[config.mk]
export PLATFORM = ihp-sg13g2
export DESIGN_NAME = bin2bcd_seq
export DESIGN_NICKNAME = d
export VERILOG_FILES = /design/src/rtl/bin2bcd_seq.sv
export SDC_FILE = /design/constraint.sdc
export NUM_CORES = 1
export LEC_CHECK = 0
export BUFFER_PORTS_ARGS = -buffer_cell sg13g2_buf_2
export CORE_MARGIN = 20
export CORE_UTILIZATION = 30
export CTS_BUF_LIST = sg13g2_buf_4 sg13g2_buf_8
export DETAILED_ROUTE_END_ITERATION = 12
export GPL_TIMING_DRIVEN = 0
export REMOVE_ABC_BUFFERS = 1
export SLEW_MARGIN = 20
export SYNTH_ARGS = -nofsm -noshare
export SYNTH_HDL_FRONTEND = slang
export SYNTH_SLANG_ARGS = --single-unit
[constraint.sdc]
create_clock -name clk -period 3.15 [get_ports clk]
set_clock_uncertainty 0.1 [all_clocks]
set_input_delay 0.4725 -clock clk [delete_from_list [all_inputs] [get_ports clk]]
set_output_delay 0.4725 -clock clk [all_outputs]
set_load 0.01 [all_outputs]
[src/rtl/bin2bcd_seq.sv]
// bin2bcd_seq: sequential 32-bit binary to 8-digit packed BCD converter with hex pass-through
module bin2bcd_seq #(
  parameter logic [31:0] ERR_PATTERN = 32'hEEEEEEEE
) (
  input  logic        clk,
  input  logic        rst,
  input  logic        start,
  input  logic        hex_mode,
  input  logic [31:0] bin,
  output logic        busy,
  output logic        done,
  output logic        overflow,
  output logic [31:0] bcd_out
);
  typedef enum logic [1:0] {IDLE, SHIFT, DONE} state_t;
  state_t state, state_nx;
  logic [31:0] sreg;
  logic [39:0] acc, adj;
  logic [4:0] cnt;
  logic mode, hold;
  genvar d;
  generate
    for (d = 0; d < 10; d++) begin : g_adj
      assign adj[4*d+:4] = acc[4*d+:4] >= 4'd5 ? acc[4*d+:4] + 4'd3 : acc[4*d+:4];
    end
  endgenerate
  assign busy = state != IDLE;
  // next state: hex requests hold DONE one extra cycle before releasing the word
  always_comb begin
    state_nx = state == IDLE  ? (start ? (hex_mode ? DONE : SHIFT) : IDLE) :
               state == SHIFT ? (cnt == 5'd31 ? DONE : SHIFT) :
               (mode && !hold) ? DONE : IDLE;
  end
  // datapath: capture operand, one double-dabble iteration per cycle, publish result
  always_ff @(posedge clk) begin
    if (rst) begin
      state    <= IDLE;
      done     <= 1'b0;
      overflow <= 1'b0;
      bcd_out  <= '0;
      sreg     <= '0;
      acc      <= '0;
      cnt      <= '0;
      mode     <= 1'b0;
      hold     <= 1'b0;
    end else begin
      state <= state_nx;
      done  <= 1'b0;
      case (state)
        IDLE: if (start) begin
          sreg <= bin;
          acc  <= '0;
          cnt  <= '0;
          mode <= hex_mode;
          hold <= 1'b0;
        end
        SHIFT: begin
          acc  <= {adj[38:0], sreg[31]};
          sreg <= sreg << 1;
          cnt  <= cnt + 5'd1;
        end
        DONE: if (mode && !hold) hold <= 1'b1;
        else begin
          done     <= 1'b1;
          overflow <= !mode && |acc[39:32];
          bcd_out  <= mode ? sreg : |acc[39:32] ? ERR_PATTERN : acc[31:0];
        end
        default: ;
      endcase
    end
  end
endmodule
Word level (Yosys, flattened, before mapping)

Cells that the tools add are included.

Register bits: 115
Output and inout bits: 35

Add/subtract/negate cells: 11
Muxes and demuxes: 28
Equal/unequal tests: 5
$lt $le $gt $ge: 10
Bitwise operators: 2
Reduce and logical (&&, ||, !) cells: 14

Operator list:

| kind                | count |
|---|---|
| $mux 32             | 3 |
| $pmux 40 s2         | 1 |
| $pmux 32 s2         | 1 |
| $ge 4x3->1 const B  | 10 |
| $mux 40             | 1 |
| $add 4x2->4 const B | 9 |
| $mux 4              | 9 |
| $mux 2              | 6 |
| $pmux 5 s2          | 1 |
| $reduce_or 8->1     | 1 |
| $reduce_and 2->1    | 3 |
| $reduce_bool 2->1   | 3 |
| $add 5x1->5 const B | 1 |
| $eq 5x5->1 const B  | 1 |
| $mux 5              | 1 |
| $ne 2x2->1 const B  | 2 |
| $add 3x2->3 const B | 1 |
| $mux 1              | 3 |
| $mux 3              | 1 |
| $reduce_and 3->1    | 1 |
| $eq 2x1->1 const B  | 1 |
| $eq 2x2->1 const B  | 1 |
| $logic_and 1x1->1   | 2 |
| $logic_not 1->1     | 2 |
| other kinds (4)     | 5 |

Longest topological paths before layout

Gate-level depths: netlist (run 1).

Depth after elaboration: 5
Gate-level depth with buffers: 7

Worst setup path after synthesis (run 1)

Ideal clock, no wire load.

Kind: input to register
Start: in rst
End: reg bcd_out[23]
Required time: 2.910 ns
Data arrival time: 0.984 ns
Slack: 1.926 ns
Path buffers: 3
Cell stages on the path: 4
Library setup time: 0.140 ns
Cell sequence: buf_2 -> buf_4 -> buf_1 -> nor4_1

RTL lines:

| item                   | RTL line | source |
|---|---|---|
| start: declaration     | 6        | `input logic rst,` |
| end signal: assignment | 66       | `bcd_out <= mode ? sreg : \|acc[39:32] ? ERR_PATTERN : acc[31:0];` |
| end: declaration       | 13       | `output logic [31:0] bcd_out` |

No word-level cell between the ends.

Worst setup path in the final report (run 1)

Start: reg mode
End: reg bcd_out[5]

Word-level cells in the longest chain between the ends: 3
Elaborated cells on any way between the ends: 4
Those cells by class: mux: 1; bitwise: 1; reduce/logical: 2

Ends and longest elaborated chain:

| item                              | RTL line | source |
|---|---|---|
| start: declaration                | 20       | `logic mode, hold;` |
| start signal: assignment          | 54       | `mode <= hex_mode;` |
| $logic_and 1x1->1                 | 62       | `DONE: if (mode && !hold) hold <= 1'b1;` |
| $not 1->1 (no source line)        | --       |  |
| $reduce_and 2->1 (no source line) | --       |  |

Parallel ways exist; a longest one is shown, timed or not.
A chain may end at the register's enable or synchronous reset.

==> results.md, run 1 <==
* Die area at 0.0555 mm2
* Worst slew pin tran at 0.362 ns
* Synth cell types at 32
* Die height at 236 um
* Die width at 236 um
* Bufs and invs on worst path at 6
* Clock share of power at 42.0%
* Pins Over Slew Limit at 0
* Final Hold Viols at 0
* RSZ-0062 raised after global routing: no
* Wirelength per Cell at 27.7 um
* Sw Share at 18.3%
* Number of core rows at 51
* Top cell type's share of synthesized area at 49.1%
* Reg-to-reg startpoint: mode
* Vias in the first global route at 5624
* Max-fanout violation count at 1
* Final net count at 985
* Ys Warns at 1
* Largest family of logic cells by synthesized area: simple AND/OR/NAND/NOR gates
* Worst Hold Class: reg -> reg
* Final setup vio count at 0
* Switching pwr at 0.737 mW
* Htree depth at 5
* Final wirelength at 26600 um
* Critical Path Max Stage Delay at 0.30 ns
* Fillers at 2443
* Post-synthesis sequential area ratio at 49.1%
* Crit Path Class: reg -> reg
* Global-route wire length before repair at 40200 um
* Via density at 5.81
* Post-placement cell count at 898
* Postcts setup bufs at 0
* Num ports at 71
* R2R depth at 9
* Worst path required time at 3.20 ns
* Overall Power at 4.03 mW
* Core Area at 0.0377 mm2
* Port Buffers at 70
* Cell Pwr Density at 293 mW/mm2
* Post-CTS Hold Fix Bufs at 0
* Simple-Gate Fraction of Synth Area at 22.9%
* MaxCap Viol Count at 0
* Worst setup margin at 1.19 ns
* Failing checks: fanout limit
* Place WS at 1.04 ns
* Worst slew margin at 85.6%
* Status: complete, but fails checks
* Routed Antenna Nets at 0
* Clock latency on the worst-skew pair at 0.30 ns
* DRT iter0 DRCs at 346
* Synth top area cells: dfrbpq_1 (49%), nor2_1 (5.6%), o21ai_1 (5.3%)
* LEAKAGE at 1550 nW
* Pin count of the biggest net entering global routing at 17
* CP Capture Type: flop
* Compound-cell area share of the yosys netlist at 15.2%
* WP depth at 9
* Sequential Power Share at 51.5%
* Mapped Cells at 709
* Yosys top cell by area: dfrbpq_1
* Period utilisation layout at 62.4%
* Metal3 wire length at 12200 um
* Syn_area_per_cell at 16.2 um2
* Initial core utilization at 30.5%
* Most used cell along the critical path: buf_1
* Fraction of final layout cells sized beyond drive strength 1 at 16.1%
* Total internal power at 3.29 mW
* Crit path max-delay family: buffers and inverters
* Wl on Metal2 at 13400 um
* Sink Count at 115
* Detailed-route DRC error count at 0
* Commonest non-fill, non-tap cells in the layout: dfrbpq_1 (115), tiehi (115), nor2_1 (88)
* All-layer global routing usage at 6.46%
* CTS Root Cell: buf_8
* CTS tree: done
* Hpwl dp at 19900 um
* Crit path from: mode
* Layout Cells excl Fill at 960
* Combinational Power Share at 6.5%
* Vias at 5579
* Multiplexer share of the synthesized area at 0.791%
* CP max FO at 8
* GRT overflow at 0
* Area Overhead vs Synth at 20.0%
* Clk buf depth at 3
* Initial antenna violation count at 0
* Placer Congestion at 0.489
* Arrival @ worst endpoint at 2.01 ns
* Max VDD drop at 0.00439 V
* Critical Path Start Type: flop
* Period minus WS final at 1.96 ns
* Post-synthesis xor/xnor area fraction at 1.14%
* CTS Buf Count at 49
* Antenna fix cells at 0
* Tap Count at 0
* Max frequency at 509 MHz
* Hold Path Origin: bcd_out[12]
* Mapped Area at 0.0115 mm2
* Drt first pass iters at 5
* Hold path cells at 2
* CTS clk-pin slew, worst paths at 0.02 ns
* Metal4 Wirelength at 910 um
* CTS resizes at 0
* Slowest CP cell: buf_1
* FF+latch count, synth at 115
* Critical-path cell list: buf_1, inv_2, buf_1, buf_1, nand4_1, buf_1, buf_1, nor2_2, nor4_1
-- stage by stage --
stage / hold slack [ns] / setup TNS, ns / util [%] / area, um2
after CTS: 0.185 / 0 / 36.6 / 13800
final: 0.181 / 0 / 36.6 / 13800
after global placement: 0.174 / -11.98 / 31.8 / 12000
after floorplan: 0.182 / 0 / - / 11300
after global routing: 0.203 / 0 / 36.6 / 13800
after detailed placement: 0.178 / 0 / 33.3 / 12500
-- synth_stat cells --
master	n
dfrbpq_1	115
nor2_1	88
o21ai_1	67
nand2_1	58
a22oi_1	48
inv_1	47
nor3_1	44
a221oi_1	29
buf_1	24
a21oi_1	22
nor2_2	20
buf_2	19
buf_4	19
nand2b_1	15
nor4_1	14
nand3_1	13
nor4_2	13
or2_1	11
buf_8	9
xnor2_1	9
and2_1	5
mux2_1	5
buf_16	3
nor2b_1	3
nand4_1	2
and4_1	1
inv_2	1
nand2b_2	1
nand3b_1	1
nor2b_2	1
or3_1	1
tiehi	1
-- tightest hold or removal path, delay by kind of cell, from the launching register on --
kind | cells | cell delay (ns)
AOI/OAI and AO/OA | 1 | 0.04
and+or+nand+nor | 1 | 0.04
DFF | 1 | 0.17
-- power groups by stage --
stage	Combinational, mW	Sequential, mW	Clock (mW)
6_report	0.260	2.08	1.69
4_1_cts	0.262	2.08	1.70
5_1_grt	0.293	2.08	1.78
2_1_floorplan	0.126	2.09	0
3_5_place_dp	0.260	2.09	0
3_3_place_gp	0.224	2.10	0
-- routing by layer --
layer / global-route usage, % / share of wire, % / vias up
Metal2: 15.6 / 51 / 2506
Metal5: 0 / 0.090 / -
Metal1: - / - / 2918
Metal3: 10.8 / 46 / 151
Metal4: 0 / 3.4 / 4
-- sequential cells by signal, indices dropped and copies added (netlist names), 2 cells and up --
signal   flops
state        2
bcd_out     32
sreg        32
acc         40
cnt          5
-- final cells by class --
cell class                 instances  area, um2  area share (%)
sequential                       115       5630            40.9
multi-input combinational        471       4600            33.4
timing repair buffer             149       1210            8.78
clock buffer                      49       1160            8.40
tie                              115        835            6.06
inverter                          48        263            1.91
clock inverter                    13       70.8           0.514
-- cells by family after synthesis --
group	count (synthesis)
AND/OR/NAND/NOR	291
flip-flops	115
AO/OA/AOI/OAI	166
other	1
multiplexers	5
buffers and inverters	122
XOR/XNOR	9
-- worst paths after layout --
path,to,slack [ns]
worst max-delay path,bcd_out[5],1.19
worst min-delay path,bcd_out[12],0.18
worst max register to register,bcd_out[5],1.19
worst min register to register,bcd_out[12],0.18
No activity file was read; power rests on OpenSTA's default activity.
==> run 2: changes to the inputs <==
ABC_AREA = 1   (was default)
clock period = 1.6 ns   (was 3.15 ns; I/O delays follow)
==> run 2 against run 1 <==
Effect of this change: the flow still finishes with violations (fanout limit); total power is 99% higher; fmax is 34% higher; area after synthesis is 0.41% higher; non-clock buffer count is 4 higher; routed wire length is 0.42% lower; clock power is 96% higher; critical path type unchanged; sequential share of layout area is 1.2 points lower; highest routed layer is now Metal4; first-iteration DRC count is 26% lower.
==> results.md, run 2 <==
* Status: complete, but fails checks
* Failing checks: fanout limit
* All-layer global routing usage at 6.30% (-0.16 points)
* Switching pwr at 1.47 mW (+100%)
* Core Area at 0.0377 mm2 (unchanged)
* Clock share of power at 41.5% (-0.5 points)
* LEAKAGE at 1530 nW (-1.8%)
* Fillers at 2447 (+0.16%)
* Period minus WS final at 1.47 ns (-0.494 ns)
* Tap Count at 0 (unchanged)
* Crit Path Class: reg -> reg
* Num ports at 71 (unchanged)
* MaxCap Viol Count at 0 (unchanged)
* Layout Cells excl Fill at 1036 (+7.9%)
* Port Buffers at 70 (unchanged)
* RSZ-0062 raised after global routing: no
* Hold path cells at 3 (+1)
* CTS Buf Count at 49 (unchanged)
* Initial core utilization at 30.6% (+0.13 points)
* Max VDD drop at 0.0126 V (+190%)
* CTS tree: done
* Multiplexer share of the synthesized area at 0% (-0.79 points)
* Simple-Gate Fraction of Synth Area at 20.3% (-2.6 points)
* Ys Warns at 1 (unchanged)
* DRT iter0 DRCs at 255 (-26%)
* Period utilisation layout at 91.9% (+30 points)
* CTS Root Cell: buf_8
* Placer Congestion at 0.476 (-2.8%)
* Syn_area_per_cell at 15.2 um2 (-6.3%)
* Worst path required time at 1.67 ns (-1.53 ns)
* Synth top area cells: dfrbpq_1 (49%), a21oi_1 (9.8%), o21ai_1 (8.7%)
* Clk buf depth at 3 (unchanged)
* Most numerous cell in the Yosys netlist: nand2_1
* Total internal power at 6.53 mW (+98%)
* Yosys top cell by area: dfrbpq_1
* Fraction of final layout cells sized beyond drive strength 1 at 17.3% (+1.1 points)
* Pins Over Slew Limit at 0 (unchanged)
* Final net count at 1061 (+7.7%)
* Vias in the first global route at 5805 (+3.2%)
* Cell Pwr Density at 563 mW/mm2 (+92%)
* Fin util at 37.7% (+1.2 points)
* Post-placement cell count at 971 (+8.1%)
* Hpwl dp at 20300 um (+1.8%)
* Sw Share at 18.4% (+0.12 points)
* FF-to-FF setup slack at 0.13 ns (-1.06 ns)
* Routed Antenna Nets at 0 (unchanged)
* Max-fanout violation count at 1 (unchanged)
* Worst R2R End: bcd_out[24]
* Antenna fix cells at 0 (unchanged)
* Die area at 0.0557 mm2 (+0.34%)
* Final Hold Viols at 0 (unchanged)
* Mapped Area at 0.0115 mm2 (+0.41%)
* Drt first pass iters at 5 (unchanged)
* Post-synthesis xor/xnor area fraction at 0.126% (-1.0 points)
* Worst hold endpoint: sreg[0]
* Combinational Power Share at 7.0% (+0.5 points)
* CTS clk-pin slew, worst paths at 0.02 ns (about the same)
* Commonest non-fill, non-tap cells in the layout: nand2_1 (127), a21oi_1 (124), tiehi (115)
* Vias at 5746 (+3.0%)
* Arrival @ worst endpoint at 1.54 ns (-0.47 ns)
* Reg-to-reg startpoint: acc[39]
* Via density at 5.55 (-4.6%)
* Most common cell after layout, fill and taps aside: nand2_1
* Detailed-route DRC error count at 0 (unchanged)
* Die width at 236 um (+0.17%)
* CP Capture Type: flop
* Initial antenna violation count at 0 (unchanged)
* Reg with most FFs: acc
* Sequential Power Share at 51.5% (about the same)
* Most used DFF post-synth: dfrbpq_1
* Compound-cell area share of the yosys netlist at 21.4% (+6.2 points)
* Final setup vio count at 0 (unchanged)
* Most common library cells after synthesis: nand2_1 (127), a21oi_1 (124), dfrbpq_1 (115)
* Post-synthesis sequential area ratio at 48.9% (-0.21 points)
* Synth cell types at 30 (-6.3%)
* Sink Count at 115 (unchanged)
* Fin Setup TNS at 0 ns (unchanged)
* Post-CTS Hold Fix Bufs at 0 (unchanged)
* Top cell type's share of synthesized area at 48.9% (-0.21 points)
* Worst slew pin tran at 0.248 ns (-0.114 ns)
* Biggest regs: acc (40), bcd_out (32), sreg (32)
* Critical Path Start Type: flop
* Max frequency at 680 MHz (+34%)
* R2R depth at 8 (-1)
* FF+latch count, synth at 115 (unchanged)
* Hold Path Origin: bin[0]
* Die height at 236 um (+0.17%)
* Worst slew margin at 90.1% (+4.5 points)
* Final wirelength at 26500 um (-0.42%)
* Pin count of the biggest net entering global routing at 17 (unchanged)
* Wirelength per Cell at 25.6 um (-7.7%)
* Largest family of logic cells by synthesized area: compound AO/OA/AOI/OAI gates
* Htree depth at 5 (unchanged)
* Clock latency on the worst-skew pair at 0.30 ns (about the same)
* Area Overhead vs Synth at 23.3%
* Flip-flop count of the largest register after layout at 40 (unchanged)
* Mapped Cells at 760 (+7.2%)
* CP max FO at 8 (unchanged)
* Number of core rows at 51 (unchanged)
* Overall Power at 8.00 mW (+99%)
* GRT overflow at 0 (unchanged)
* Global-route wire length before repair at 39500 um (-1.9%)
* Worst Hold Class: in -> reg
* Smallest hold slack at 0.0597 ns (-0.122 ns)
run 2: layer usage:
| layer | wire, um | share of wire, % | global-route usage [%] | vias up |
|---|---|---|---|---|
| Metal4 | 563 | 2.1 | 0.134 | 0 |
| Metal3 | 12200 | 46 | 10.6 | 122 |
| Metal2 | 13800 | 52 | 14.9 | 2540 |
| Metal1 | - | - | - | 3084 |
| Metal5 | 0 | 0 | 0 | - |
run 2: worst max-delay path: stages (launching register included):
cell and delay (ns):
dfrbpq_1 0.21, nor2_1 0.13, nand2_2 0.08, o21ai_1 0.09, buf_2 0.11, buf_1 0.21
buf_1 0.24, a22oi_1 0.09, nor2_1 0.07
run 2: final cells by class:
| type | instances | area, um2 | area share, % |
|---|---|---|---|
| clock buffer | 49 | 1160 | 8.13 |
| clock inverter | 13 | 70.8 | 0.498 |
| inverter | 45 | 296 | 2.08 |
| multi-input combinational | 546 | 4820 | 33.9 |
| sequential | 115 | 5640 | 39.7 |
| tie | 115 | 835 | 5.87 |
| timing repair buffer | 153 | 1400 | 9.82 |
run 2: per-stage QoR:
stage | area [um2] | setup WS (ns)
5_1_grt | 14200 | 0.0122
6_report | 14200 | 0.130
3_5_place_dp | 12800 | -1.03
3_3_place_gp | 12200 | -2.65
4_1_cts | 14200 | 0.0225
2_1_floorplan | 11600 | -0.984
run 2: how the worst max path moves through the flow:
stage,start,end,slack (ns)
final,acc[39],bcd_out[24],0.13
after global routing,acc[32],bcd_out[24],0.01
after CTS,rst,sreg[22],0.02
after detailed placement,state[0],sreg[14],-1.03
after global placement,state[0],sreg[14],-2.65
after floorplan,state[0],sreg[10],-0.98
run 2: cells by family (layout without fill, tap and decap cells):
family,Yosys count,in the layout
AOI/OAI and AO/OA,262,262
xor gates and xnor gates,1,1
buffers and inverters,98,260
DFF,115,115
other,1,115
and+or+nand+nor,283,283
run 2: power groups by stage:
stage | registers (mW) | logic [mW] | clock network (mW)
CTS | 4.12 | 0.554 | 3.35
finish | 4.12 | 0.561 | 3.32
floorplan | 4.16 | 0.255 | 0
global route | 4.13 | 0.624 | 3.52
detailed placement | 4.14 | 0.528 | 0
global placement | 4.18 | 0.430 | 0
run 2: what timing repair did:
| action | in CTS | in global routing |
|---|---|---|
| pin swaps | 1 | 1 |
| cloned | 0 | 0 |
| endpoints found under the setup margin | 109 | 25 |
| setup buffers | 5 | 1 |
| resized for setup | 38 | 6 |
==> run 3: changes to the inputs <==
SETUP_SLACK_MARGIN = 0.2   (was default)
SLEW_MARGIN = 5   (was 20)
==> run 3 against run 2 <==
Effect of this change: the run still ends with fanout limit unresolved; non-clock buffer count increased by 27; sequential share of layout area decreased by 2.1 points; cell area increased by 5.7%; worst setup slack improved by 0.044 ns; first-iteration DRC count increased by 13%; die area unchanged; utilization increased by 2.2 points; combinational power increased by 26%; cell count increased by 2.6%.
==> results.md, run 3 (synthesis gave the netlist of run 2 again) <==
* Status: complete, but fails checks
* Failing checks: fanout limit
* Final wirelength at 27300 um (+3.0%)
* Die height at 236 um (unchanged)
* Grt peak-use layer: Metal2
* Tap Count at 0 (unchanged)
* Worst slew margin at 91.7% (+1.6 points)
* Number of core rows at 51 (unchanged)
* CP Capture Type: flop
* Slowest CP cell: dfrbpq_2
* Clock share of power at 40.8% (-0.7 points)
* Metal4 Wirelength at 689 um (+22%)
* Metal2 Use GR at 15.2% (+0.32 points)
* Initial antenna violation count at 0 (unchanged)
* Wirelength per Cell at 25.7 um (+0.38%)
* Critical-path cell list: buf_8, buf_16, buf_1, inv_2, nor2_2, buf_8, buf_8, buf_4, inv_2, buf_8, a21o_1, a21oi_1
* Worst Hold Class: in -> reg
* CTS Buf Count at 49 (unchanged)
* Post-placement cell count at 971 (unchanged)
* CTS clk-pin slew, worst paths at 0.02 ns (about the same)
* Worst slew pin tran at 0.208 ns (-0.0395 ns)
* Arrival @ worst endpoint at 1.49 ns (-0.05 ns)
* All-layer global routing usage at 6.39% (+0.087 points)
* Layout Cells excl Fill at 1063 (+2.6%)
* GR Util Metal3 at 10.7% (+0.11 points)
* Critical Path Start Type: flop
* Period minus WS final at 1.43 ns (-0.0435 ns)
* Clock latency on the worst-skew pair at 0.31 ns (about the same)
* Max VDD drop at 0.0125 V (-0.52%)
* Commonest non-fill, non-tap cells in the layout: nand2_1 (127), a21oi_1 (122), tiehi (115)
* DRT iter0 DRCs at 288 (+13%)
* Die width at 236 um (unchanged)
* LEAKAGE at 1500 nW (-1.6%)
* Sink Count at 115 (unchanged)
* Sw Share at 18.5% (+0.047 points)
* Period utilisation layout at 89.2% (-2.7 points)
* GRT overflow at 0 (unchanged)
* Die area at 0.0557 mm2 (unchanged)
* Max-fanout violation count at 1 (unchanged)
* Post-CTS Hold Fix Bufs at 0 (unchanged)
* Max frequency at 701 MHz (+3.0%)
* Final Hold Viols at 0 (unchanged)
* Crit Path Class: reg -> reg
* Final setup vio count at 0 (unchanged)
* Reg with most FFs: acc
* Final net count at 1088 (+2.5%)
* Fraction of final layout cells sized beyond drive strength 1 at 20.6% (+3.3 points)
* Placed inst area at 0.0128 mm2 (unchanged)
* Combinational Power Share at 8.7% (+1.7 points)
* Metal3 wire length at 12300 um (+1.4%)
* Most used cell along the critical path: buf_8
* Bufs and invs on worst path at 9 (+6)
* Routed Antenna Nets at 0 (unchanged)
* Num ports at 71 (unchanged)
* Vias in the first global route at 5852 (+0.81%)
* Detailed-route DRC error count at 0 (unchanged)
* Clk buf depth at 3 (unchanged)
* Antenna fix cells at 0 (unchanged)
* Finished Cell Area at 0.0150 mm2 (+5.7%)
* Flip-flop count of the largest register after layout at 40 (unchanged)
* Worst path required time at 1.67 ns (about the same)
* Biggest regs: acc (40), bcd_out (32), sreg (32)
* Area Overhead vs Synth at 30.4%
* Global-route wire length before repair at 40000 um (+1.4%)
* Most common cell after layout, fill and taps aside: nand2_1
* Crit path max-delay family: buffers and inverters
* CTS tree: done
* Port Buffers at 70 (unchanged)
* Initial core utilization at 30.6% (unchanged)
* Hpwl dp at 20300 um (unchanged)
* Fillers at 2379 (-2.8%)
* Sequential Power Share at 50.5% (-1.0 points)
* Wl on Metal2 at 14200 um (+3.5%)
* RSZ-0062 raised after global routing: yes
* Switching pwr at 1.51 mW (+2.1%)
* Core Area at 0.0377 mm2 (unchanged)
* Pins Over Slew Limit at 0 (unchanged)
* Via density at 5.56 (+0.16%)
* CP max FO at 8 (unchanged)
* MaxCap Viol Count at 0 (unchanged)
* Metal4 GRT Util at 0.0711% (-0.063 points)
* Placer Congestion at 0.476 (unchanged)
* Critical Path Max Stage Delay at 0.19 ns (-0.05 ns)
* Htree depth at 5 (unchanged)
* Total internal power at 6.64 mW (+1.8%)
* CTS Root Cell: buf_8
* Vias at 5905 (+2.8%)
* Pin count of the biggest net entering global routing at 17 (unchanged)
* Drt first pass iters at 6 (+1)
* Cell Pwr Density at 543 mW/mm2 (-3.6%)
## run 3: cell count changes in the layout (fill, tap and decap cells not counted), sizes merged
cell	before	now
buf	202	229
## run 3: layer usage
layer | part of all wire, % | up-vias
Metal4 | 2.5 | 11
Metal2 | 52 | 2620
Metal5 | 0.073 | -
Metal1 | - | 3140
Metal3 | 45 | 134
## run 3: area by class of cell
class                      instances  area, um2  share of cell area (%)
sequential                       115       5640                    37.5
multi-input combinational        546       4830                    32.2
timing repair buffer             180       2180                    14.5
clock buffer                      49       1160                    7.70
tie                              115        835                    5.56
inverter                          45        312                    2.08
clock inverter                    13       70.8                   0.471
## run 3: repair_timing
| item | 4_1_cts | 5_1_grt |
|---|---|---|
| endpoints found under the setup margin | 114 | 80 |
| endpoints found under the hold margin | 0 | 0 |
| setup buffers | 10 | 20 |
| pin swaps | 6 | 7 |
| resized for setup | 99 | 30 |
## run 3: power groups by stage
| stage | sequential, mW | clock [mW] | combinational [mW] |
|---|---|---|---|
| floorplan | 4.16 | 0 | 0.255 |
| global placement | 4.18 | 0 | 0.430 |
| detailed placement | 4.14 | 0 | 0.528 |
| CTS | 4.12 | 3.35 | 0.656 |
| global route | 4.13 | 3.52 | 0.775 |
| finish | 4.12 | 3.33 | 0.709 |
## run 3: worst min-delay path, stage by stage
cell	delay [ns]
buf_2	0.07
a22oi_1	0.07
nor2_1	0.04
## run 3: worst paths after layout
| path | startpoint | to | slack (ns) | cells past startpoint |
|---|---|---|---|---|
| worst max-delay path | state[0] | state[0] | 0.17 | 12 |
| worst min-delay path | bin[0] | sreg[0] | 0.05 | 3 |
| worst max register to register | state[0] | state[0] | 0.17 | 12 |
| worst min register to register | overflow | overflow | 0.21 | 2 |
## run 3: metrics by stage
| step | power (mW) | utilization, % | setup slack, ns | TNS, ns | hold slack (ns) |
|---|---|---|---|---|---|
| 3_3_place_gp | 4.61 | 32.4 | -2.65 | -241.52 | 0.203 |
| 6_report | 8.15 | 39.9 | 0.173 | 0 | 0.0515 |
| 3_5_place_dp | 4.67 | 34.0 | -1.03 | -49.46 | 0.210 |
| 2_1_floorplan | 4.41 | - | -0.984 | -79.19 | 0.183 |
| 4_1_cts | 8.13 | 39.0 | 0.170 | 0 | 0.0346 |
| 5_1_grt | 8.42 | 39.9 | 0.104 | 0 | 0.0302 |
